$ cat config.mk
export PLATFORM = ihp-sg13g2
export DESIGN_NAME = quadra_sweep
export DESIGN_NICKNAME = d
export VERILOG_FILES = /design/src/rtl/quadra_sweep.sv
export SDC_FILE = /design/constraint.sdc
export NUM_CORES = 1
export LEC_CHECK = 0
export ABC_AREA = 1
export BUFFER_PORTS_ARGS = -buffer_cell sg13g2_buf_2
export CORE_MARGIN = 22
export CORE_UTILIZATION = 25
export DETAILED_ROUTE_END_ITERATION = 6
export MAX_ROUTING_LAYER = Metal4
export SYNTH_ARGS = -nofsm -noshare
export SYNTH_HDL_FRONTEND = slang
export SYNTH_SLANG_ARGS = --single-unit
$ cat constraint.sdc
create_clock -name clk -period 21.2 [get_ports clk]
set_input_delay 1.06 -clock clk [delete_from_list [all_inputs] [get_ports clk]]
set_output_delay 1.06 -clock clk [all_outputs]
set_load 0.005 [all_outputs]
$ cat src/rtl/quadra_sweep.sv
// quadra_sweep: issues an arithmetic sweep of arguments to a fixed-latency
// polynomial evaluator, pairs each returned y with its argument and streams
// the results out through a small FIFO with credit-based flow control.
module quadra_sweep #(
    parameter int unsigned X_W   = 24,
    parameter int unsigned Y_W   = 24,
    parameter int unsigned LAT   = 3,
    parameter int unsigned DEPTH = 4
) (
    input  logic             clk,
    input  logic             rst,
    input  logic             start,
    input  logic [X_W-1:0]   x_base,
    input  logic [X_W-1:0]   x_step,
    input  logic [15:0]      n_points,
    output logic [X_W-1:0]   x,
    input  logic [Y_W-1:0]   y,
    output logic             res_valid,
    input  logic             res_ready,
    output logic [X_W-1:0]   res_x,
    output logic [Y_W-1:0]   res_y,
    output logic             res_last,
    output logic             busy,
    output logic             done
);

    localparam int unsigned AW    = $clog2(DEPTH);
    localparam int unsigned CNT_W = AW + 1;
    localparam int unsigned CW    = $clog2(DEPTH + LAT + 2) + 1;

    typedef enum logic [1:0] {IDLE, RUN, DRAIN, DONE} state_t;

    typedef struct packed {
        logic           issued;
        logic           last;
        logic [X_W-1:0] x;
    } tag_t;

    typedef struct packed {
        logic           last;
        logic [X_W-1:0] x;
        logic [Y_W-1:0] y;
    } res_t;

    state_t             state, state_n;
    logic [X_W-1:0]     arg, step;
    logic [15:0]        remaining;
    logic               issued_q, last_q;
    tag_t               pipe [LAT];
    res_t               mem  [DEPTH];
    res_t               head_c;
    logic [AW-1:0]      wr_ptr, rd_ptr;
    logic [CNT_W-1:0]   fifo_count, fifo_count_n;
    logic [CW-1:0]      inflight;
    logic               issue_c, last_c, push_c, pop_c;
    tag_t               exit_c;

    // The x register plus issued_q/last_q form the first tag stage; pipe adds LAT more.
    assign exit_c  = pipe[LAT-1];
    assign push_c  = exit_c.issued;
    assign pop_c   = res_valid && res_ready;
    assign head_c  = mem[rd_ptr];
    assign res_x   = head_c.x;
    assign res_y   = head_c.y;
    assign res_last = res_valid && head_c.last;

    // Credit check: outstanding tags plus stored results must leave room for one more.
    always_comb begin
        issue_c      = 1'b0;
        last_c       = 1'b0;
        fifo_count_n = fifo_count + CNT_W'(push_c) - CNT_W'(pop_c);
        if (state == RUN && remaining != 16'd0 &&
            (CW'(fifo_count) + inflight) < CW'(DEPTH)) begin
            issue_c = 1'b1;
            last_c  = (remaining == 16'd1);
        end
    end

    // Next-state logic.
    always_comb begin
        state_n = state;
        case (state)
            IDLE:    if (start) state_n = (n_points == 16'd0) ? DONE : RUN;
            RUN:     if (remaining == 16'd0) state_n = DRAIN;
            DRAIN:   if (inflight == '0 && fifo_count == '0) state_n = DONE;
            DONE:    state_n = IDLE;
            default: state_n = IDLE;
        endcase
    end

    // State register and status outputs.
    always_ff @(posedge clk or posedge rst) begin
        if (rst) begin
            state <= IDLE;
            busy  <= 1'b0;
            done  <= 1'b0;
        end else begin
            state <= state_n;
            busy  <= (state_n != IDLE);
            done  <= (state == DONE);
        end
    end

    // Argument generator and first tag stage.
    always_ff @(posedge clk or posedge rst) begin
        if (rst) begin
            arg       <= '0;
            step      <= '0;
            remaining <= '0;
            x         <= '0;
            issued_q  <= 1'b0;
            last_q    <= 1'b0;
        end else begin
            if (state == IDLE && start) begin
                arg       <= x_base;
                step      <= x_step;
                remaining <= n_points;
            end else if (issue_c) begin
                arg       <= arg + step;
                remaining <= remaining - 16'd1;
            end
            if (issue_c) x <= arg;
            issued_q <= issue_c;
            last_q   <= last_c;
        end
    end

    // Tag pipeline aligned with the evaluator latency, plus in-flight count.
    always_ff @(posedge clk or posedge rst) begin
        if (rst) begin
            for (int i = 0; i < LAT; i++) pipe[i] <= '0;
            inflight <= '0;
        end else begin
            pipe[0] <= '{issued: issued_q, last: last_q, x: x};
            for (int i = 1; i < LAT; i++) pipe[i] <= pipe[i-1];
            inflight <= inflight + CW'(issue_c) - CW'(push_c);
        end
    end

    // Result FIFO; writes never meet a full FIFO thanks to the credit check.
    always_ff @(posedge clk or posedge rst) begin
        if (rst) begin
            for (int i = 0; i < DEPTH; i++) mem[i] <= '0;
            wr_ptr     <= '0;
            rd_ptr     <= '0;
            fifo_count <= '0;
            res_valid  <= 1'b0;
        end else begin
            if (push_c) begin
                mem[wr_ptr] <= '{last: exit_c.last, x: exit_c.x, y: y};
                wr_ptr      <= wr_ptr + AW'(1);
            end
            if (pop_c) rd_ptr <= rd_ptr + AW'(1);
            fifo_count <= fifo_count_n;
            res_valid  <= (fifo_count_n != '0);
        end
    end

endmodule

==> impl_metrics.toml, run 1 <==
[status]
outcome = "finished, final reports clean"

[logic_synthesis]
syn_nets = 1799
ys_ff_latch = 381
synth_top_cell_by_area = "dfrbpq_1"
yosys.area.top_type_share = 0.623
synthTopCellsByArea = "dfrbpq_1 62%, nand2_1 9.5%, o21ai_1 7.3%, a21oi_1 4.1%, buf_1 2.4%"
synth_ff_type = "dfrbpq_1"
ys_types = 30
syn_avg_cell_area_sq_um = 17.6
synth_common_cells = "392 x nand2_1, 381 x dfrbpq_1, 242 x o21ai_1, 134 x a21oi_1, 130 x inv_1"
syn_inst = 1707
yosysMostFrequentCell = "nand2_1"
yosys_warnings = 1
yosysSeqAreaShare = 0.623
synth_area_sq_mm = 0.0300

[clock_tree]
cts_resized = 0
hold_buffers = 0
cts_buffer_depth = 3
clock_latency_ps = 280
clock-sinks = 381
cts_tree = "done"
cts_setup_buffers = 0
numCtsBuffers = 57
path_clk_slew_ps = 30
htreeDepth = 3
root_buffer = "buf_16"

[hold_path]
hold_path_depth = 0
hp-class = "register to register"

[drt]
wl_metal2_microns = 29800
via_per_inst = 6.05
ant_nets = 0
drtIter0Drc = 516
post-route-drc-count = 0
wl_metal3_microns = 29300
wl_per_cell_microns = 29.5
drtPass1Iterations = 4
wl_metal4_microns = 796
num_vias = 12300
wl_microns = 59800

[worst_setup_path]
arrival_ps = 1980
cp.required_ps = 20140
path_class = "register to output pin"
worstPathMaxFanout = 8
end_kind = "output pin"
crit_path_start_kind = "register"
worstRegToRegCells = 16

[layout]
n_antenna_cell = 0
drive_gt1_frac = 0.128
synthToLayoutAreaGrowth_pct = 16.0
final_nets = 2119

[sta]
final-hold-violation-count = 0
final.setup_skew_ps = 10.9
slew_headroom = 0.881
min_period_ps = 3040
fin_crit_sh = 0.143
setup_viol = 0
worst_pin_slew_ps = 298
maxSlewViolCount = 0
fmax_ghz = 0.329
rsz0062_at_grt = "no"
hold_slack_ps = 181
fin_tns_setup_ps = 0
drv_fanout = 0

[power_and_ir_drop]
power_density_mw_per_mm2 = 82.3
ir_drop_mv = 1.38
leakagePower_nw = 5470
total_power_mw = 2.86

[global_routing]
grt.total_usage = 0.0697
grt_pass1_wl_microns = 90700
grt_start_max_net_pins = 9
globalRoute.totalOverflow = 0
grt_pass1_vias = 12900
antenna_found_initial = 0

[die]
io_pins = 168
initial_core_util = 0.252
tap_cells = 0
die_w_microns = 390
row_count = 91
dieArea_sq_mm = 0.152
die_h_microns = 390
core_sq_mm = 0.119

[placement]
port_buffers = 167
gp_congestion = 0.651
dp_hpwl_microns = 46000

[flow_run]
maxCapViolations = 0
==> sequential cells by signal (all words and copies together), names as in the netlist, 3 cells and up <==
name and cells:
pipe 52, fifo_count 3, mem 196, exit_c 25, remaining 16, step 24
inflight 5, arg 24, x 24
==> report_power, final <==
group	switching [mW]	total, mW	internal (mW)
clock	0.210	0.610	0.394
combinational	0.425	0.718	0.293
sequential	0.114	1.53	1.42
==> routing by layer <==
layer / vias to the layer above / global-route usage / part of all wire
Metal1: 6585 / - / -
Metal2: 5559 / 0.113 / 0.50
Metal3: 121 / 0.0899 / 0.49
Metal4: 0 / 0.000633 / 0.013
Metal5: - / - / 0
==> area by class of cell <==
class	instances	area [sq um]
clock buffer	58	2610
fill	7842	84300
inverter	131	719
multi-input combinational	1093	9820
sequential	381	18700
timing repair buffer	363	2940
==> critical path: stages, from the launching register on <==
cell	delay (ps)
dfrbpq_1	190
buf_1	180
buf_1	170
buf_1	190
buf_1	200
buf_1	200
buf_1	230
a21oi_1	110
a22oi_1	120
buf_2	110
==> kinds of logic (layout without fill, tap and decap cells) <==
| logic type | count (synthesis) | count (layout) | synth area share |
|---|---|---|---|
| multiplexers | 24 | 24 | 0.0145 |
| XOR/XNOR | 43 | 43 | 0.0208 |
| flip-flops | 381 | 381 | 0.623 |
| AND/OR/NAND/NOR | 569 | 569 | 0.148 |
| AO/OA/AOI/OAI | 457 | 457 | 0.145 |
| buffers and inverters | 233 | 552 | 0.0494 |
==> layout by cell type (no fill, tap or decap) <==
| cell | n |
|---|---|
| nand4_1 | 2 |
| buf_2 | 167 |
| nand3b_1 | 4 |
| nor4_1 | 4 |
| nor2_1 | 72 |
| nor2_2 | 5 |
| a21oi_2 | 1 |
| nor3_1 | 7 |
| nand3_1 | 35 |
| buf_1 | 196 |
| a221oi_1 | 9 |
| dfrbpq_1 | 381 |
| inv_4 | 1 |
| nor2b_1 | 8 |
| xor2_1 | 15 |
| inv_1 | 130 |
| nand2_2 | 25 |
| buf_8 | 1 |
| a21o_1 | 7 |
| o21ai_1 | 242 |
| and2_1 | 4 |
| nor3_2 | 1 |
| mux2_1 | 24 |
| buf_16 | 57 |
| xnor2_1 | 28 |
| a22oi_1 | 64 |
| nand2_1 | 392 |
| a21oi_1 | 134 |
| or3_1 | 1 |
| nand2b_2 | 2 |
| nand2b_1 | 7 |
==> through the flow <==
| step | area (sq um) | instances | worst slack [ps] | utilization |
|---|---|---|---|---|
| floorplan | 30000 | 1707 | 13520 | - |
| global placement | 32100 | 1968 | 18080 | 0.270 |
| detailed placement | 32100 | 1968 | 18040 | 0.270 |
| CTS | 34800 | 2026 | 18110 | 0.292 |
| global route | 34800 | 2026 | 17950 | 0.292 |
| finish | 34800 | 2026 | 18160 | 0.292 |
==> final timing paths <==
check	slack [ps]	endpoint	startpoint
setup / recovery	18160	res_x[10]	rd_ptr[0]$_DFFE_PP0P_
hold / removal	180	exit_c[17]$_DFF_PP0_	pipe[43]$_DFF_PP0_
setup reg to reg	18770	x[17]$_DFFE_PP0P_	remaining[8]$_DFFE_PP0P_
hold reg to reg	180	exit_c[17]$_DFF_PP0_	pipe[43]$_DFF_PP0_
max in group asynchronous	18420	mem[82]$_DFFE_PP0P_	rst
min in group asynchronous	1190	mem[150]$_DFFE_PP0P_	rst
Power figures use the tool's default switching activity.
==> inputs of run 2 (changes only) <==
--- a/config.mk
+++ b/config.mk
@@ -5,7 +5,7 @@
 export SDC_FILE = /design/constraint.sdc
 export NUM_CORES = 1
 export LEC_CHECK = 0
-export ABC_AREA = 1
+export ABC_AREA = 0
 export BUFFER_PORTS_ARGS = -buffer_cell sg13g2_buf_2
 export CORE_MARGIN = 22
 export CORE_UTILIZATION = 25
==> constraint.sdc (replaced) <==
create_clock -name clk -period 3.1 [get_ports clk]
set_input_delay 0.155 -clock clk [delete_from_list [all_inputs] [get_ports clk]]
set_output_delay 0.155 -clock clk [all_outputs]
set_load 0.005 [all_outputs]
==> run 2 against run 1 <==
Total power grew to 6.9 times the previous value. Largest cell class unchanged. Global-route usage shrank 0.056 points. Synthesized cell count shrank 22%. Non-clock buffer count fell by 44. Die area is 3.3% higher. Worst hold slack got worse by 140 ps. Final area is 1.7% higher. Core utilization down 0.66 points.
==> impl_metrics.toml, run 2 <==
[status]
outcome = "finished, final reports clean"

[worst_setup_path]
slowest_delay_ps = 240
cp.required_ps = 3260
crit_slowest_cell = "and4_1"
worstPathMaxFanout = 8
crit_path_frequent_cell = "buf_1"
cp_num_cells = 11
path_delay_family = "buffers and inverters"
arrival_ps = 2460
r2r_end = "x[9]$_DFFE_PP0P_"
worstPathBufferInverterCount = 5
crit_start = "remaining[3]$_DFFE_PP0P_"
end_kind = "register"
crit_path_start_kind = "register"
worstRegToRegCells = 11
cp_cell_sequence = "nor4_2 > and4_1 > nand3_1 > nor2b_1 > nand3_1 > buf_1 > buf_1 > buf_1 > buf_1 > buf_1 > mux2_1"
crit_end = "x[9]$_DFFE_PP0P_"
regToRegStartpoint = "remaining[3]$_DFFE_PP0P_"
regToRegSetupSlack_ps = 790
path_class = "register to register"

[logic_synthesis]
synth_area_sq_mm = 0.0311
synth_top_cell_by_area = "dfrbpq_1"
synth_mux_area_frac = 0.195
yosys.area_share.simple = 0.0886
yosys.area.top_type_share = 0.601
synth-compound-area-share = 0.0573
syn_inst = 1329
synth_ff_type = "dfrbpq_1"
synth_common_cells = "381 x dfrbpq_1, 231 x mux2_1, 89 x o21ai_1, 75 x nand2_1, 61 x buf_1"
ys_types = 35
synthTopCellsByArea = "dfrbpq_1 60%, mux2_1 13%, mux4_1 6.0%, o21ai_1 2.6%, nand2_1 1.8%"
synth_comb_area_leader = "multiplexers"
yosys_warnings = 1
syn_avg_cell_area_sq_um = 23.4
yosysMostFrequentCell = "dfrbpq_1"
syn_nets = 1421
synth_xor_xnor_area_share = 0.0196
ys_ff_latch = 381
yosysSeqAreaShare = 0.601

[drt]
wl_microns = 61300
drtPass1Iterations = 4
via_per_inst = 6.90
wl_per_cell_microns = 38.4
post-route-drc-count = 0
wl_metal4_microns = 1300
num_vias = 11000
wl_metal2_microns = 31000
ant_nets = 0
wl_metal3_microns = 29000
drtIter0Drc = 510
top_layer_used = "Metal4"

[power_and_ir_drop]
intPower_mw = 15.1
ir_drop_mv = 5.96
p_comb_frac = 0.251
leakagePower_nw = 5790
switchingPower_mw = 4.77
clockPowerShare = 0.208
switching_share = 0.240
power_density_mw_per_mm2 = 563
seq_power_share = 0.541

[clock_tree]
htreeDepth = 3
clock_latency_ps = 280
clock-sinks = 381
root_buffer = "buf_16"
cts_tree = "done"
path_clk_slew_ps = 20
numCtsBuffers = 57
cts_buffer_depth = 3
cts_resized = 0

[sta]
fmax_ghz = 0.434
fin_tns_setup_ps = 0
rsz0062_at_grt = "no"
final.setup_skew_ps = 7.96
maxSlewViolCount = 0
setup_viol = 0
min_period_ps = 2310
drv_fanout = 0
worst_pin_slew_ps = 665
slew_headroom = 0.735
final-hold-violation-count = 0
fin_crit_sh = 0.744

[layout]
layout_commonest_cell = "dfrbpq_1"
largest_reg_flops = 196
n_fill_cell = 7918
final_nets = 1692
synthToLayoutAreaGrowth_pct = 13.7
top_register = "mem"
layout_common_cells = "381 x dfrbpq_1, 231 x mux2_1, 175 x buf_2, 142 x buf_1, 89 x o21ai_1"
utilization = 0.285
n_antenna_cell = 0
drive_gt1_frac = 0.152

[placement]
dp_hpwl_microns = 47100
port_buffers = 167
gp_congestion = 0.664

[die]
core_sq_mm = 0.124
dieArea_sq_mm = 0.157
io_pins = 168
initial_core_util = 0.251
die_h_microns = 397
die_w_microns = 397
tap_cells = 0
row_count = 93

[global_routing]
antenna_found_initial = 0
grt.total_usage = 0.0691
grt_pass1_vias = 12100
grt_pass1_wl_microns = 92100
globalRoute.totalOverflow = 0
grt_start_max_net_pins = 9

[hold_path]
hold_start = "x_base[0]"
hp-class = "input port to register"

[flow_run]
maxCapViolations = 0
-- run 2: changes by cell type in the layout (fill, tap and decap cells not counted), sizes merged, moves of 47 or more --
cell   change
a22oi     -47
mux4      +49
mux2     +207
a21oi     -91
nand2    -342
inv       -93
o21ai    -153
-- run 2: through the flow --
stage	cells	total power, mW	setup WS, ps	hold slack [ps]	area, sq um
after CTS	1599	20.1	833	7.29	35300
after floorplan	1329	14.2	1090	184	31100
after global routing	1599	20.9	648	1.86	35300
final	1599	19.9	794	45.5	35300
after detailed placement	1539	15.9	812	184	32700
after global placement	1539	15.7	914	184	32700
-- run 2: kinds of logic after synthesis --
group / after synthesis
xor gates and xnor gates: 42
DFF: 381
buffers and inverters: 145
AOI/OAI and AO/OA: 178
muxes: 280
and+or+nand+nor: 303
-- run 2: routing by layer --
layer   vias up  track usage
Metal3      189       0.0862
Metal1     5637            -
Metal2     5204        0.115
Metal5        -            -
Metal4        0      0.00143
-- run 2: timing repair --
item	in CTS	in global routing
hold buffers	2	0
setup buffers	0	0
hold endpoints to repair	2	0
-- run 2: power groups by stage --
| stage | combinational (mW) | sequential (mW) | clock, mW |
|---|---|---|---|
| after detailed placement | 5.03 | 10.9 | 0 |
| final | 4.99 | 10.8 | 4.14 |
| after CTS | 5.07 | 10.8 | 4.20 |
| after floorplan | 4.00 | 10.2 | 0 |
| after global placement | 4.95 | 10.7 | 0 |
| after global routing | 5.49 | 11.0 | 4.38 |
-- run 2: layout make-up --
cell class,count,area (sq um),share of cell area
clock buffer,58,2610,0.0738
multi-input combinational,803,11200,0.317
inverter,38,214,0.00606
timing repair buffer,319,2650,0.0750
sequential,381,18700,0.528
-- run 2: worst register-to-register path, stage delays in order (launching register included) --
cell	delay (ps)
dfrbpq_1	220
nor4_2	210
and4_1	240
nand3_1	140
nor2b_1	110
nand3_1	120
buf_1	190
buf_1	220
buf_1	200
buf_1	160
buf_1	180
mux2_1	190
-- run 2: how the worst min path moves through the flow --
stage,end,cells after the start,slack [ps]
finish,arg[0]$_DFFE_PP0P_,3,50
global route,step[9]$_DFFE_PP0P_,3,2
CTS,step[9]$_DFFE_PP0P_,3,7
detailed placement,exit_c[15]$_DFF_PP0_,0,180
global placement,pipe[39]$_DFF_PP0_,0,180
floorplan,exit_c[0]$_DFF_PP0_,0,180
==> inputs of run 3 (changes only) <==
==> constraint.sdc (replaced) <==
create_clock -name clk -period 2.2 [get_ports clk]
set_input_delay 0.11 -clock clk [delete_from_list [all_inputs] [get_ports clk]]
set_output_delay 0.11 -clock clk [all_outputs]
set_load 0.005 [all_outputs]
==> run 3 against run 2 <==
Clock-buffer cell count unchanged. Register-to-register slack got worse by 590 ps. Total power increased by 41%. Core utilization increased by 0.48 points. Worst setup slack got worse by 590 ps. Non-clock buffer count increased by 41. Via count about the same. Final area increased by 1.7%. Clock skew increased by 1.9 ps. Sequential power increased by 40%. Sequential cell count unchanged. Final cell count increased by 2.6%. Critical endpoint is now arg[18]$_DFFE_PP0P_. Highest routed layer unchanged.
==> impl_metrics.toml, run 3 (synthesis gave the netlist of run 2 again) <==
[worst_setup_path]
crit_path_start_kind = "register"
path_class = "register to register"
end_kind = "register"
cp.required_ps = 2350
r2r_end = "arg[18]$_DFFE_PP0P_"
regToRegStartpoint = "remaining[3]$_DFFE_PP0P_"
worstPathMaxFanout = 8
worstRegToRegCells = 11
arrival_ps = 2150
regToRegSetupSlack_ps = 210

[clock_tree]
cts_setup_buffers = 0
cts_tree = "done"
clock-sinks = 381
htreeDepth = 3
numCtsBuffers = 57
root_buffer = "buf_16"
cts_buffer_depth = 3
path_clk_slew_ps = 30
hold_buffers = 25
clock_latency_ps = 280
cts_resized = 0

[power_and_ir_drop]
p_comb_frac = 0.254
switchingPower_mw = 6.75
power_density_mw_per_mm2 = 782
leakagePower_nw = 5750
clockPowerShare = 0.207
seq_power_share = 0.538
ir_drop_mv = 9.04
switching_share = 0.240
intPower_mw = 21.4

[layout]
n_fill_cell = 7941
top_register = "mem"
final_cells = 1640
utilization = 0.290
layout_commonest_cell = "dfrbpq_1"
n_antenna_cell = 0
synthToLayoutAreaGrowth_pct = 15.6
largest_reg_flops = 196
drive_gt1_frac = 0.157
layout_common_cells = "381 x dfrbpq_1, 231 x mux2_1, 185 x buf_2, 144 x buf_1, 89 x o21ai_1"
final_nets = 1733

[drt]
num_vias = 11000
wl_microns = 61500
drtIter0Drc = 364
wl_per_cell_microns = 37.5
ant_nets = 0
via_per_inst = 6.72
drtPass1Iterations = 4
post-route-drc-count = 0

[sta]
final.setup_skew_ps = 9.85
maxSlewViolCount = 0
fmax_ghz = 0.502
fin_crit_sh = 0.905
rsz0062_at_grt = "no"
worst_pin_slew_ps = 451
drv_fanout = 0
setup_viol = 0
min_period_ps = 1990
fin_tns_setup_ps = 0
slew_headroom = 0.820
final-hold-violation-count = 0

[die]
row_count = 93
core_sq_mm = 0.124
initial_core_util = 0.251
io_pins = 168
dieArea_sq_mm = 0.157
die_h_microns = 397
die_w_microns = 397
tap_cells = 0

[hold_path]
hold_path_depth = 3
hold_end = "arg[0]$_DFFE_PP0P_"
hp-class = "input port to register"
hold_start = "x_base[0]"

[placement]
gp_congestion = 0.662
dp_hpwl_microns = 47700
port_buffers = 167
dpl.cell_count = 1555

[global_routing]
globalRoute.totalOverflow = 0
grt_pass1_wl_microns = 92600
antenna_found_initial = 0
grt_pass1_vias = 12200
grt.total_usage = 0.0692
grt_start_max_net_pins = 9

[flow_run]
maxCapViolations = 0

[status]
outcome = "finished, final reports clean"
-- run 3: cell count changes in the layout (fill, tap and decap cells not counted) --
cell / change
buf_2: +10
buf_8: +2
buf_1: +2
buf_4: +2
dlygate4sd3_1: +25
-- run 3: power by group through the flow --
stage               Sequential, mW  Combinational [mW]  Clock (mW)
global placement              15.1                7.05           0
global route                  15.5                7.85        6.15
detailed placement            15.3                7.17           0
floorplan                     14.4                5.63           0
CTS                           15.2                7.24        5.90
finish                        15.1                7.15        5.83
-- run 3: worst max-delay path by stage --
| stage | to | cells past startpoint | slack (ps) | startpoint |
|---|---|---|---|---|
| floorplan | arg[0]$_DFFE_PP0P_ | 1 | 230 | rst |
| global placement | arg[18]$_DFFE_PP0P_ | 11 | 270 | remaining[3]$_DFFE_PP0P_ |
| detailed placement | arg[21]$_DFFE_PP0P_ | 9 | 250 | arg[1]$_DFFE_PP0P_ |
| CTS | arg[18]$_DFFE_PP0P_ | 11 | 240 | remaining[3]$_DFFE_PP0P_ |
| global route | arg[18]$_DFFE_PP0P_ | 11 | 10 | remaining[3]$_DFFE_PP0P_ |
| finish | arg[18]$_DFFE_PP0P_ | 11 | 210 | remaining[3]$_DFFE_PP0P_ |
-- run 3: cell type report --
class                           count  area, sq um  share of cell area
Timing Repair Buffer              360         3240              0.0902
Multi-Input combinational cell    803        11200               0.312
Sequential cell                   381        18700               0.519
Clock buffer                       58         2610              0.0726
Inverter                           38          214             0.00596
-- run 3: worst max-delay path, cell delays in order, from the launching register on --
cell	delay, ps
dfrbpq_1	220
nor4_2	200
and4_1	240
nand3_1	150
nor2b_1	110
nand3_1	90
buf_1	200
buf_1	160
buf_1	180
o21ai_1	100
a221oi_1	150
inv_1	60
-- run 3: per-layer routing --
| layer | vias up | track usage | wire length, microns |
|---|---|---|---|
| Metal1 | 5720 | - | - |
| Metal2 | 5188 | 0.114 | 31500 |
| Metal3 | 111 | 0.0884 | 29500 |
| Metal4 | 0 | 0 | 502 |
| Metal5 | - | - | 0 |
-- run 3: metrics by stage --
| stage | instance area [sq um] | total power, mW | hold WS [ps] | worst slack (ps) |
|---|---|---|---|---|
| after floorplan | 31100 | 20.1 | 184 | 234 |
| after global placement | 32900 | 22.2 | 184 | 268 |
| after detailed placement | 32900 | 22.4 | 184 | 248 |
| after CTS | 35900 | 28.3 | 0.665 | 235 |
| after global routing | 35900 | 29.5 | 3.04 | 12.9 |
| final | 35900 | 28.1 | 29.1 | 208 |
